**src/rtl/lsu.sv**
```systemverilog
`default_nettype none
// ============================================================================
// Module      : lsu
// Description : Single-outstanding load/store unit in front of a synchronous
//               RAM with a one-cycle read latency.
//               - Word stores issue a single RAM write.
//               - Loads issue a RAM read and capture the data one cycle later.
//               Optional feature macro LSU_BYTE_EN:
//               - Adds byte loads, returning the selected lane zero-extended.
//               - Adds byte stores as read-modify-write (read, merge, write).
//               Without the macro every access is a word access.
// Revision    : 1.0 - initial release
// ============================================================================
module lsu #(
  parameter int AWIDTH = 8,
  parameter int DWIDTH = 16
) (
  input  logic              clk,
  input  logic              rst,
  input  logic              i_req_valid,
  output logic              o_req_ready,
  input  logic              i_req_we,
  input  logic              i_req_byte,
  input  logic              i_req_bsel,
  input  logic [AWIDTH-1:0] i_req_addr,
  input  logic [DWIDTH-1:0] i_req_wdata,
  output logic              o_rsp_valid,
  output logic [DWIDTH-1:0] o_rsp_rdata,
  output logic              o_ram_rd,
  output logic              o_ram_wr,
  output logic [AWIDTH-1:0] o_ram_raddr,
  output logic [AWIDTH-1:0] o_ram_waddr,
  output logic [DWIDTH-1:0] o_ram_wdata,
  input  logic [DWIDTH-1:0] i_ram_rdata
);

  // Two state bits cover all four states; MERGE exists only with byte support.
  typedef enum logic [1:0] {
    ST_IDLE  = 2'd0,
    ST_ISSUE = 2'd1,
    ST_WAIT  = 2'd2
`ifdef LSU_BYTE_EN
    ,
    ST_MERGE = 2'd3
`endif
  } state_t;

  state_t            r_state;
  logic              r_we;
  logic [AWIDTH-1:0] r_addr;
  logic [DWIDTH-1:0] r_ram_wdata;   // store data, later replaced by the merged word
  logic [DWIDTH-1:0] r_rsp_rdata;
  logic              r_req_ready;
  logic              r_rsp_valid;
  logic              r_ram_rd;
  logic              r_ram_wr;

  logic              w_req_byte;    // incoming request is a byte access
  logic              w_cur_byte;    // latched request is a byte access
  logic [DWIDTH-1:0] w_load_data;   // value returned for the latched load

`ifdef LSU_BYTE_EN
  localparam int c_BYTE_W = 8;

  logic                r_byte;
  logic                r_bsel;
  logic [c_BYTE_W-1:0] w_rd_lane;
  logic [DWIDTH-1:0]   w_merged;

  assign w_req_byte = i_req_byte;
  assign w_cur_byte = r_byte;

  // Selected lane of the returned word, used by byte loads.
  assign w_rd_lane   = r_bsel ? i_ram_rdata[15:8] : i_ram_rdata[7:0];
  assign w_load_data = r_byte ? {{(DWIDTH-c_BYTE_W){1'b0}}, w_rd_lane} : i_ram_rdata;

  // Read-modify-write merge: the store byte replaces one lane, the rest of the word is kept.
  always_comb begin
    w_merged = i_ram_rdata;
    if (r_bsel) begin
      w_merged[15:8] = r_ram_wdata[7:0];
    end else begin
      w_merged[7:0] = r_ram_wdata[7:0];
    end
  end
`else
  // Byte controls have no meaning in a word-only build.
  logic w_unused_byte_ctl;

  assign w_unused_byte_ctl = i_req_byte ^ i_req_bsel;
  assign w_req_byte        = 1'b0;
  assign w_cur_byte        = 1'b0;
  assign w_load_data       = i_ram_rdata;
`endif

  // Control FSM; every output is a register updated on the transition into the cycle it belongs to.
  always_ff @(posedge clk) begin
    if (!rst) begin
      r_state     <= ST_IDLE;
      r_we        <= 1'b0;
      r_addr      <= '0;
      r_ram_wdata <= '0;
      r_rsp_rdata <= '0;
      r_req_ready <= 1'b0;
      r_rsp_valid <= 1'b0;
      r_ram_rd    <= 1'b0;
      r_ram_wr    <= 1'b0;
`ifdef LSU_BYTE_EN
      r_byte      <= 1'b0;
      r_bsel      <= 1'b0;
`endif
    end else begin
      // Strobes and the response are single-cycle pulses unless re-armed below.
      r_ram_rd    <= 1'b0;
      r_ram_wr    <= 1'b0;
      r_rsp_valid <= 1'b0;

      case (r_state)
        ST_IDLE: begin
          r_req_ready <= 1'b1;
          if (i_req_valid && r_req_ready) begin
            r_we        <= i_req_we;
            r_addr      <= i_req_addr;
            r_ram_wdata <= i_req_wdata;
`ifdef LSU_BYTE_EN
            r_byte      <= i_req_byte;
            r_bsel      <= i_req_bsel;
`endif
            r_req_ready <= 1'b0;
            r_state     <= ST_ISSUE;
            // Word stores write immediately; loads and byte stores read first.
            if (i_req_we && !w_req_byte) begin
              r_ram_wr <= 1'b1;
            end else begin
              r_ram_rd <= 1'b1;
            end
          end
        end

        ST_ISSUE: begin
          if (r_we && !w_cur_byte) begin
            r_rsp_valid <= 1'b1;
            r_req_ready <= 1'b1;
            r_state     <= ST_IDLE;
          end else begin
            r_state <= ST_WAIT;
          end
        end

        ST_WAIT: begin
`ifdef LSU_BYTE_EN
          if (r_we) begin
            r_ram_wdata <= w_merged;
            r_ram_wr    <= 1'b1;
            r_state     <= ST_MERGE;
          end else
`endif
          begin
            r_rsp_rdata <= w_load_data;
            r_rsp_valid <= 1'b1;
            r_req_ready <= 1'b1;
            r_state     <= ST_IDLE;
          end
        end

`ifdef LSU_BYTE_EN
        ST_MERGE: begin
          r_rsp_valid <= 1'b1;
          r_req_ready <= 1'b1;
          r_state     <= ST_IDLE;
        end
`endif

        default: begin
          r_req_ready <= 1'b0;
          r_state     <= ST_IDLE;
        end
      endcase
    end
  end

  assign o_req_ready = r_req_ready;
  assign o_rsp_valid = r_rsp_valid;
  assign o_rsp_rdata = r_rsp_rdata;
  assign o_ram_rd    = r_ram_rd;
  assign o_ram_wr    = r_ram_wr;
  assign o_ram_raddr = r_addr;
  assign o_ram_waddr = r_addr;
  assign o_ram_wdata = r_ram_wdata;

endmodule
`default_nettype wire

```
**config.mk**
```make
export PLATFORM = asap7
export DESIGN_NAME = lsu
export DESIGN_NICKNAME = d
export VERILOG_FILES = /design/src/rtl/lsu.sv
export SDC_FILE = /design/constraint.sdc
export NUM_CORES = 1
export LEC_CHECK = 0
export BUFFER_PORTS_ARGS = -buffer_cell BUFx2_ASAP7_75t_R
export CAP_MARGIN = 20
export CORE_ASPECT_RATIO = 2
export CORE_MARGIN = 1
export CORE_UTILIZATION = 50
export CORNER = BC
export DETAILED_ROUTE_END_ITERATION = 8
export MAX_ROUTING_LAYER = M5
export PLACE_DENSITY = 0.84
export SLEW_MARGIN = 0
export SYNTH_ARGS = -nofsm -noshare
export SYNTH_HDL_FRONTEND = slang
export SYNTH_SLANG_ARGS = --single-unit
```
**constraint.sdc**
```tcl
# times in ps, capacitances in fF
create_clock -name clk -period 375 [get_ports clk]
set_input_delay 37.5 -clock clk [delete_from_list [all_inputs] [get_ports clk]]
set_output_delay 37.5 -clock clk [all_outputs]
set_load 10 [all_outputs]
```
==> results of run 1 <==
power breakdown:
part	leakage, nW	switching, mW	internal, mW
sequential	7.70	0.00346	0.200
combinational	11.5	0.0510	0.0246
clock	0.435	0.0587	0.0343
total	19.6	0.113	0.259
kinds of logic after synthesis:
family          count (synthesis)  share of synthesized area [%]
compound gates                 44                           20.5
buf+inv                        69                           15.3
flops                          47                           55.1
simple gates                   23                           9.08
sequential cells by signal, summed over array words and instances, names as in the netlist:
signal       flops
o_ram_wdata     16
o_rsp_rdata     16
o_ram_raddr      8
r_state          2
o_ram_rd         1
o_ram_wr         1
o_req_ready      1
o_rsp_valid      1
r_we             1
metrics by stage:
stage	setup slack [ps]	power, mW	hold slack [ps]	util [%]
2_1_floorplan	219	0.268	35.4	-
3_3_place_gp	170	0.286	35.7	67.6
3_5_place_dp	168	0.287	36.0	67.6
4_1_cts	174	0.373	4.39	69.0
5_1_grt	165	0.380	2.43	69.0
6_report	174	0.372	5.62	69.0
per-layer routing:
layer,up-vias,GRT usage [%],routed length (um)
M1,778,-,-
M2,965,14.7,163
M3,154,14.4,245
M4,65,3.19,55
M5,0,6.73,65
M6,0,-,0
M7,-,-,0
synth_stat cells:
| cell type | count | area (um2) |
|---|---|---|
| DFFHQNx1 | 47 | 13.7 |
| INVx1 | 47 | 2.06 |
| AO32x1 | 25 | 2.92 |
| BUFx2 | 17 | 1.24 |
| OA211x2 | 17 | 1.98 |
| OR3x1 | 16 | 1.40 |
| AND2x2 | 3 | 0.262 |
| BUFx6f | 2 | 0.292 |
| OA21x2 | 2 | 0.204 |
| AND3x1 | 1 | 0.0875 |
| AND4x1 | 1 | 0.102 |
| AND5x2 | 1 | 0.292 |
| BUFx3 | 1 | 0.0875 |
| INVx2 | 1 | 0.0583 |
| INVx4 | 1 | 0.0875 |
| OR4x2 | 1 | 0.117 |
area by class of cell:
type                    count  area, um2
fillers                   271       14.8
flip-flops and latches     47       13.7
repair buffers             95       6.93
inverters                  49       2.20
clock buffers               8      0.671
multi-input cells          67       7.36
well taps                  72       2.10
worst max path at each step:
| stage | start | endpoint | slack (ps) |
|---|---|---|---|
| detailed placement | r_state[1] | o_req_ready | 168 |
| CTS | r_state[1] | o_req_ready | 174 |
| global placement | r_state[1] | o_req_ready | 170 |
| floorplan | o_req_ready | o_ram_raddr[0] | 219 |
| finish | r_state[1] | o_req_ready | 174 |
| global route | r_state[1] | o_req_ready | 165 |
critical path: cells and delay by family, from the launching register on:
| family | cells | cell delay (ps) |
|---|---|---|
| and+or+nand+nor | 1 | 55 |
| buffers and inverters | 1 | 17 |
| AOI/OAI and AO/OA | 1 | 41 |
| DFF | 1 | 87 |
==> impl_metrics.csv, run 1 <==
group,metric,value,unit
run_status,outcome,"finished clean",
route,viasPerCell,5.80,
hold_path,min_path_cells,2,
global_route,grt_max_degree,46,
route,drc_errors,0,
layout,num-nets-final,311,
worst_setup_path,r2r_start,"r_state[1]",
synth,ys_warn_count,1,
global_route,grt_pass1_wl,845,um
clocking,ctsHoldBuffers,0,
route,final_antenna_net_count,0,
worst_setup_path,endpoint_kind,"flip-flop",
floorplanning,die_area,83.7,um2
layout,antenna-diode-count,0,
route,drtIter0Drc,68,
clocking,cts_sinks,47,
clocking,cts_tree,"built",
layout,final_common_cell,"BUFx2",
synth,synthCells,183,
floorplanning,rows,36,
floorplanning,die_x,6.99,um
floorplanning,num_io_pins,98,
sta,max_freq,4.96,GHz
global_route,grt_pass1_vias,1923,
sta,rsz0062_at_grt,"no",
worst_setup_path,crit_path_cell_trace,"INVx1, OR4x2, OA211x2",
synth,yosysSeqAreaShare,55.1,%
clocking,cts_root_buf,"BUFx2",
worst_setup_path,crit_path_max_incr_delay,87,ps
place,place.port_buffers,95,
worst_setup_path,startpoint_type,"flip-flop",
route,routed_wl,529,um
clocking,cts_resized,0,
clocking,clk_pin_slew_worst_paths,29,ps
sta,worstMarginPinSlew,112,ps
worst_setup_path,reg2regPathDepth,3,
sta,setup_viol,0,
floorplanning,core,47.8,um2
clocking,htree_levels,2,
layout,area_growth,32.5,%
place,gp_congestion,0.542,
synth,syn_nets,229,
global_route,grt-ovfl-total,0,
layout,stdcell_count,338,
power,ir_drop,0.00549,V
flow_run,maxCapViolations,0,
place,dpl.hpwl,397,um
sta,slew_viol_final,0,
route,dr.pass1.iters,4,
synth,syn-cell-area,24.9,um2
route,post_drt_wl_per_cell,1.57,um
worst_setup_path,crit_path_max_fanout,26,
synth,syn_area_per_cell,0.136,um2
power,power.leakage,19.6,nW
place,dpl_cell_area,32.3,um2
worst_setup_path,critical_path_required,418,ps
worst_setup_path,critPathKind,"flip-flop to flip-flop",
worst_setup_path,worstReg2RegEnd,"o_req_ready",
place,dp.cells,330,
layout,fin_area,33.0,um2
clocking,post-cts-setup-buffer-count,0,
floorplanning,die_h,12.0,um
sta,hold_viol,0,
clocking,clkLatencyLatePin,41,ps
floorplanning,start_util,52.1,%
layout,layout_common_cells,"BUFx2 (101), INVx1 (47), DFFHQNx1 (47)",
synth,ys_types,16,
power,power_density,11300,nW/um2
clocking,clock_tree.buffer_depth,2,
global_route,grtUsageTotal,10.2,%
hold_path,hold_end,"o_ram_wdata[5]",
hold_path,min_from,"i_req_wdata[5]",
worst_setup_path,slowest_stage,"DFFHQNx1",
sta,slew_headroom,64.9,%
sta,final.setup_skew,3.45,ps
sta,post-route-min-period,201,ps
hold_path,hold_class,"input port to flip-flop",
route,num_vias,1962,
worst_setup_path,crit_arrival,244,ps
clocking,cts_buffers,5,
layout,drive_gt1_share,48.5,%
sta,final.setup.tns,0,ps
synth,ys_seq_elements,47,
sta,fin_crit_sh,53.7,%
worst_setup_path,reg2reg_slack,174,ps
Power figures use the tool's default switching activity.
==> inputs of run 2 (changes only) <==
- CORE_UTILIZATION: 50 -> 42
- PLACE_DENSITY: 0.84 -> 0.76
- clock period: 375 -> 165 ps (I/O delays scaled with it)
==> impl_metrics.csv, run 2 (synthesized netlist as in run 1, its figures left out) <==
group,metric,value,unit
run_status,outcome,"finished clean",
worst_setup_path,reg2reg_slack,7,ps
place,dp.cells,341,
worst_setup_path,crit_path_cell_trace,"INVx4, OR4x2, OA211x2",
route,num_vias,2168,
sta,final.setup_skew,2.15,ps
route,routed_wl,581,um
sta,slew_viol_final,0,
power,seq_power_share,46.0,%
floorplanning,num_io_pins,98,
sta,max_freq,6.35,GHz
power,power_switching_share,26.8,%
worst_setup_path,startpoint_type,"flip-flop",
worst_setup_path,crit_path_max_fanout,26,
sta,final.setup.tns,0,ps
hold_path,hold_class,"input port to flip-flop",
global_route,grt_pass1_wl,946,um
route,drc_errors,0,
route,viasPerCell,5.43,
route,dr.pass1.iters,2,
sta,slew_headroom,79.7,%
sta,setup_viol,0,
floorplanning,die_h,12.9,um
global_route,grtUsageTotal,9.79,%
sta,rsz0062_at_grt,"no",
place,place.port_buffers,95,
worst_setup_path,worst-path-buf-inv,1,
global_route,grt_pass1_vias,2135,
floorplanning,die_x,7.44,um
place,dpl.hpwl,374,um
sta,setup_ws,7.42,ps
clocking,cts_root_buf,"BUFx4",
floorplanning,start_util,42.7,%
power,clkPwrFrac,33.9,%
clocking,clk_pin_slew_worst_paths,20,ps
route,routed.top_layer,"M5",
layout,antenna-diode-count,0,
worst_setup_path,endpoint_kind,"flip-flop",
worst_setup_path,slowest_stage,"DFFHQNx1",
clocking,clkLatencyLatePin,42,ps
global_route,grt-ovfl-total,0,
place,pre_cts_ws,3.10,ps
route,drtIter0Drc,39,
sta,hold_viol,0,
power,power.leakage,22.8,nW
sta,fin_crit_sh,95.5,%
power,power,1.00,mW
route,dr_wl_m4,58,um
worst_setup_path,critical_path_required,207,ps
route,final_antenna_net_count,0,
power,internal-power,0.733,mW
power,power_switching,0.269,mW
layout,final_common_cell,"BUFx2",
worst_setup_path,crit_arrival,199,ps
power,p_comb_share,20.1,%
floorplanning,rows,40,
sta,worstMarginPinSlew,65.1,ps
worst_setup_path,critical_path.top_delay_family,"flip-flops",
clocking,cts_sinks,47,
layout,area_growth,51.4,%
route,post_drt_wl_per_cell,1.46,um
route,wl_m3,267,um
worst_setup_path,crit_path_max_incr_delay,54,ps
place,gp_congestion,0.562,
power,ir_drop,0.0255,V
floorplanning,core,58.3,um2
layout,num-nets-final,364,
layout,layout_common_cells,"BUFx2 (146), INVx1 (47), DFFHQNx1 (47)",
flow_run,maxCapViolations,0,
clocking,clock_tree.buffer_depth,2,
route,m2_length,223,um
clocking,htree_levels,2,
clocking,post-cts-setup-buffer-count,0,
clocking,cts_buffers,5,
power,power_density,26600,nW/um2
floorplanning,die_area,95.9,um2
layout,stdcell_count,399,
worst_setup_path,critPathKind,"flip-flop to flip-flop",
worst_setup_path,crit_start,"r_state[0]",
layout,fin_util,64.6,%
clocking,cts_tree,"built",
hold_path,min_from,"i_req_we",
sta,post-route-min-period,158,ps
global_route,grt_max_degree,45,
layout,drive_gt1_share,57.1,%
worst_setup_path,r2r_start,"r_state[0]",
## run 2: worst min-delay path, stage by stage
cell	delay, ps
BUFx2	10
BUFx2	13
INVx1	4
AND2x2	13
## run 2: per-layer routing
metal	up-vias	global-route usage (%)
M1	884	-
M2	1091	15.9
M3	156	14.3
M4	37	3.66
M5	0	3.27
M6	0	-
M7	-	-
## run 2: power by group through the flow
stage	clock network, mW	registers, mW	logic [mW]
2_1_floorplan	0	0.477	0.131
3_3_place_gp	0	0.478	0.173
3_5_place_dp	0	0.478	0.175
4_1_cts	0.343	0.461	0.201
5_1_grt	0.355	0.462	0.208
6_report	0.339	0.461	0.201
## run 2: worst paths after layout
check / endpoint / depth (start not counted)
max: o_req_ready / 3
min: o_ram_rd / 4
max reg2reg: o_req_ready / 3
min reg2reg: r_state[1] / 1
## run 2: through the flow
| step | hold slack, ps | instance area, um2 |
|---|---|---|
| finish | 1.59 | 37.7 |
| detailed placement | 31.1 | 32.8 |
| CTS | 0.150 | 37.7 |
| floorplan | 19.1 | 24.9 |
| global placement | 30.8 | 32.8 |
| global route | 0.363 | 37.7 |
## run 2: area by class of cell
cell class,count,area (um2)
clock buffers,8,1.25
multi-input cells,67,7.36
flip-flops and latches,47,13.7
repair buffers,148,10.8
fillers,301,20.6
inverters,49,2.20
well taps,80,2.33
## run 2: timing repair
item	CTS	global route
hold buffers	50	0
hold endpoints to repair	27	0
resized for setup	0	0
==> inputs of run 3 (changes only) <==
- ABC_CLOCK_PERIOD_IN_PS: not set -> 165
- CORE_MARGIN: 1 -> 1.2
- REMOVE_ABC_BUFFERS: not set -> 1
==> impl_metrics.csv, run 3 (synthesized netlist as in run 1, its figures left out) <==
group,metric,value,unit
layout,drive_gt1_share,56.8,%
power,internal-power,0.580,mW
worst_setup_path,critical_path_required,205,ps
run_status,outcome,"finished clean",
sta,max_freq,6.33,GHz
sta,rsz0062_at_grt,"no",
sta,slew_headroom,79.0,%
power,clkPwrFrac,20.8,%
layout,fin_util,64.7,%
power,power_switching,0.256,mW
place,dp.cells,339,
route,num_vias,2157,
route,final_antenna_net_count,0,
floorplanning,num_io_pins,98,
route,dr.pass1.iters,4,
clocking,clk_pin_slew_worst_paths,28,ps
sta,final.setup_skew,2.79,ps
place,pre_cts_ws,2.42,ps
worst_setup_path,crit_path_max_fanout,26,
clocking,clkLatencyLatePin,40,ps
global_route,grt_pass1_wl,951,um
clocking,cts_buffers,5,
place,dpl.hpwl,418,um
clocking,cts_tree,"built",
route,post_drt_wl_per_cell,1.50,um
layout,final_common_cell,"BUFx2",
sta,worstMarginPinSlew,67.2,ps
sta,slew_viol_final,0,
layout,num-nets-final,364,
global_route,grtUsageTotal,9.24,%
sta,hold_viol,0,
clocking,cts_sinks,47,
layout,antenna-diode-count,0,
power,p_comb_share,24.1,%
clocking,htree_levels,2,
power,seq_power_share,55.1,%
global_route,grt_max_degree,45,
place,gp_congestion,0.502,
worst_setup_path,endpoint_kind,"flip-flop",
clocking,clock_tree.buffer_depth,2,
floorplanning,rows,39,
floorplanning,start_util,43.8,%
clocking,cts_root_buf,"BUFx2",
floorplanning,die_h,13.3,um
clocking,cts_resized,0,
clocking,post-cts-setup-buffer-count,0,
worst_setup_path,crit_arrival,198,ps
global_route,grt-ovfl-total,0,
layout,area_growth,47.9,%
power,power.leakage,21.9,nW
hold_path,hold_class,"input port to flip-flop",
sta,setup_viol,0,
floorplanning,core,56.9,um2
sta,setup_ws,6.93,ps
power,ir_drop,0.0112,V
route,viasPerCell,5.46,
flow_run,maxCapViolations,0,
layout,layout_common_cells,"BUFx2 (151), INVx1 (47), DFFHQNx1 (47)",
worst_setup_path,critPathKind,"flip-flop to flip-flop",
floorplanning,die_area,104,um2
route,drc_errors,0,
sta,post-route-min-period,158,ps
power,power_switching_share,30.7,%
floorplanning,die_x,7.84,um
worst_setup_path,startpoint_type,"flip-flop",
sta,fin_crit_sh,95.8,%
global_route,grt_pass1_vias,2196,
power,power_density,22700,nW/um2
route,routed_wl,594,um
route,drtIter0Drc,38,
place,place.port_buffers,95,
layout,stdcell_count,395,
run 3: worst max-delay path, cell delays in order (launching register included):
cell	delay [ps]
DFFHQNx1	54
INVx4	7
OR4x2	56
OA211x2	40
run 3: layer usage:
layer	wire length, um	GRT usage (%)
M5	51	4.09
M4	61	3.66
M7	0	-
M3	287	14.6
M2	193	12.3
M6	0	-
run 3: repair_timing:
item | CTS | global route
endpoints found under the hold margin | 27 | 2
hold buffers | 49 | 1
endpoints found under the setup margin | 0 | 0
run 3: area by class of cell:
type | instances | area [um2]
Timing Repair Buffer | 148 | 10.8
Clock buffer | 6 | 0.437
Multi-Input combinational cell | 67 | 7.36
Inverter | 49 | 2.20
Fill cell | 303 | 20.0
Tap cell | 78 | 2.27
Sequential cell | 47 | 13.7
run 3: power by group through the flow:
stage                     combinational, mW  sequential (mW)  clock (mW)
after floorplan                       0.115            0.478           0
after global placement                0.175            0.478           0
after detailed placement              0.175            0.478           0
after CTS                             0.201            0.461       0.178
after global routing                  0.208            0.462       0.188
final                                 0.201            0.461       0.174
run 3: final timing paths:
check / from / to / slack, ps / depth (start not counted)
max: r_state[0] / o_req_ready / 7 / 3
min: i_req_wdata[11] / o_ram_wdata[11] / 9 / 4
max reg2reg: r_state[0] / o_req_ready / 7 / 3
min reg2reg: r_we / r_state[1] / 35 / 1
run 3: stage by stage:
stage,power (mW),hold WS (ps),instance area [um2],setup TNS (ps)
global route,0.858,5.98,36.8,0
CTS,0.840,0.0707,36.7,0
finish,0.836,9.40,36.8,0
detailed placement,0.653,31.0,32.7,0
floorplan,0.594,16.7,23.3,-368
global placement,0.653,30.8,32.7,0
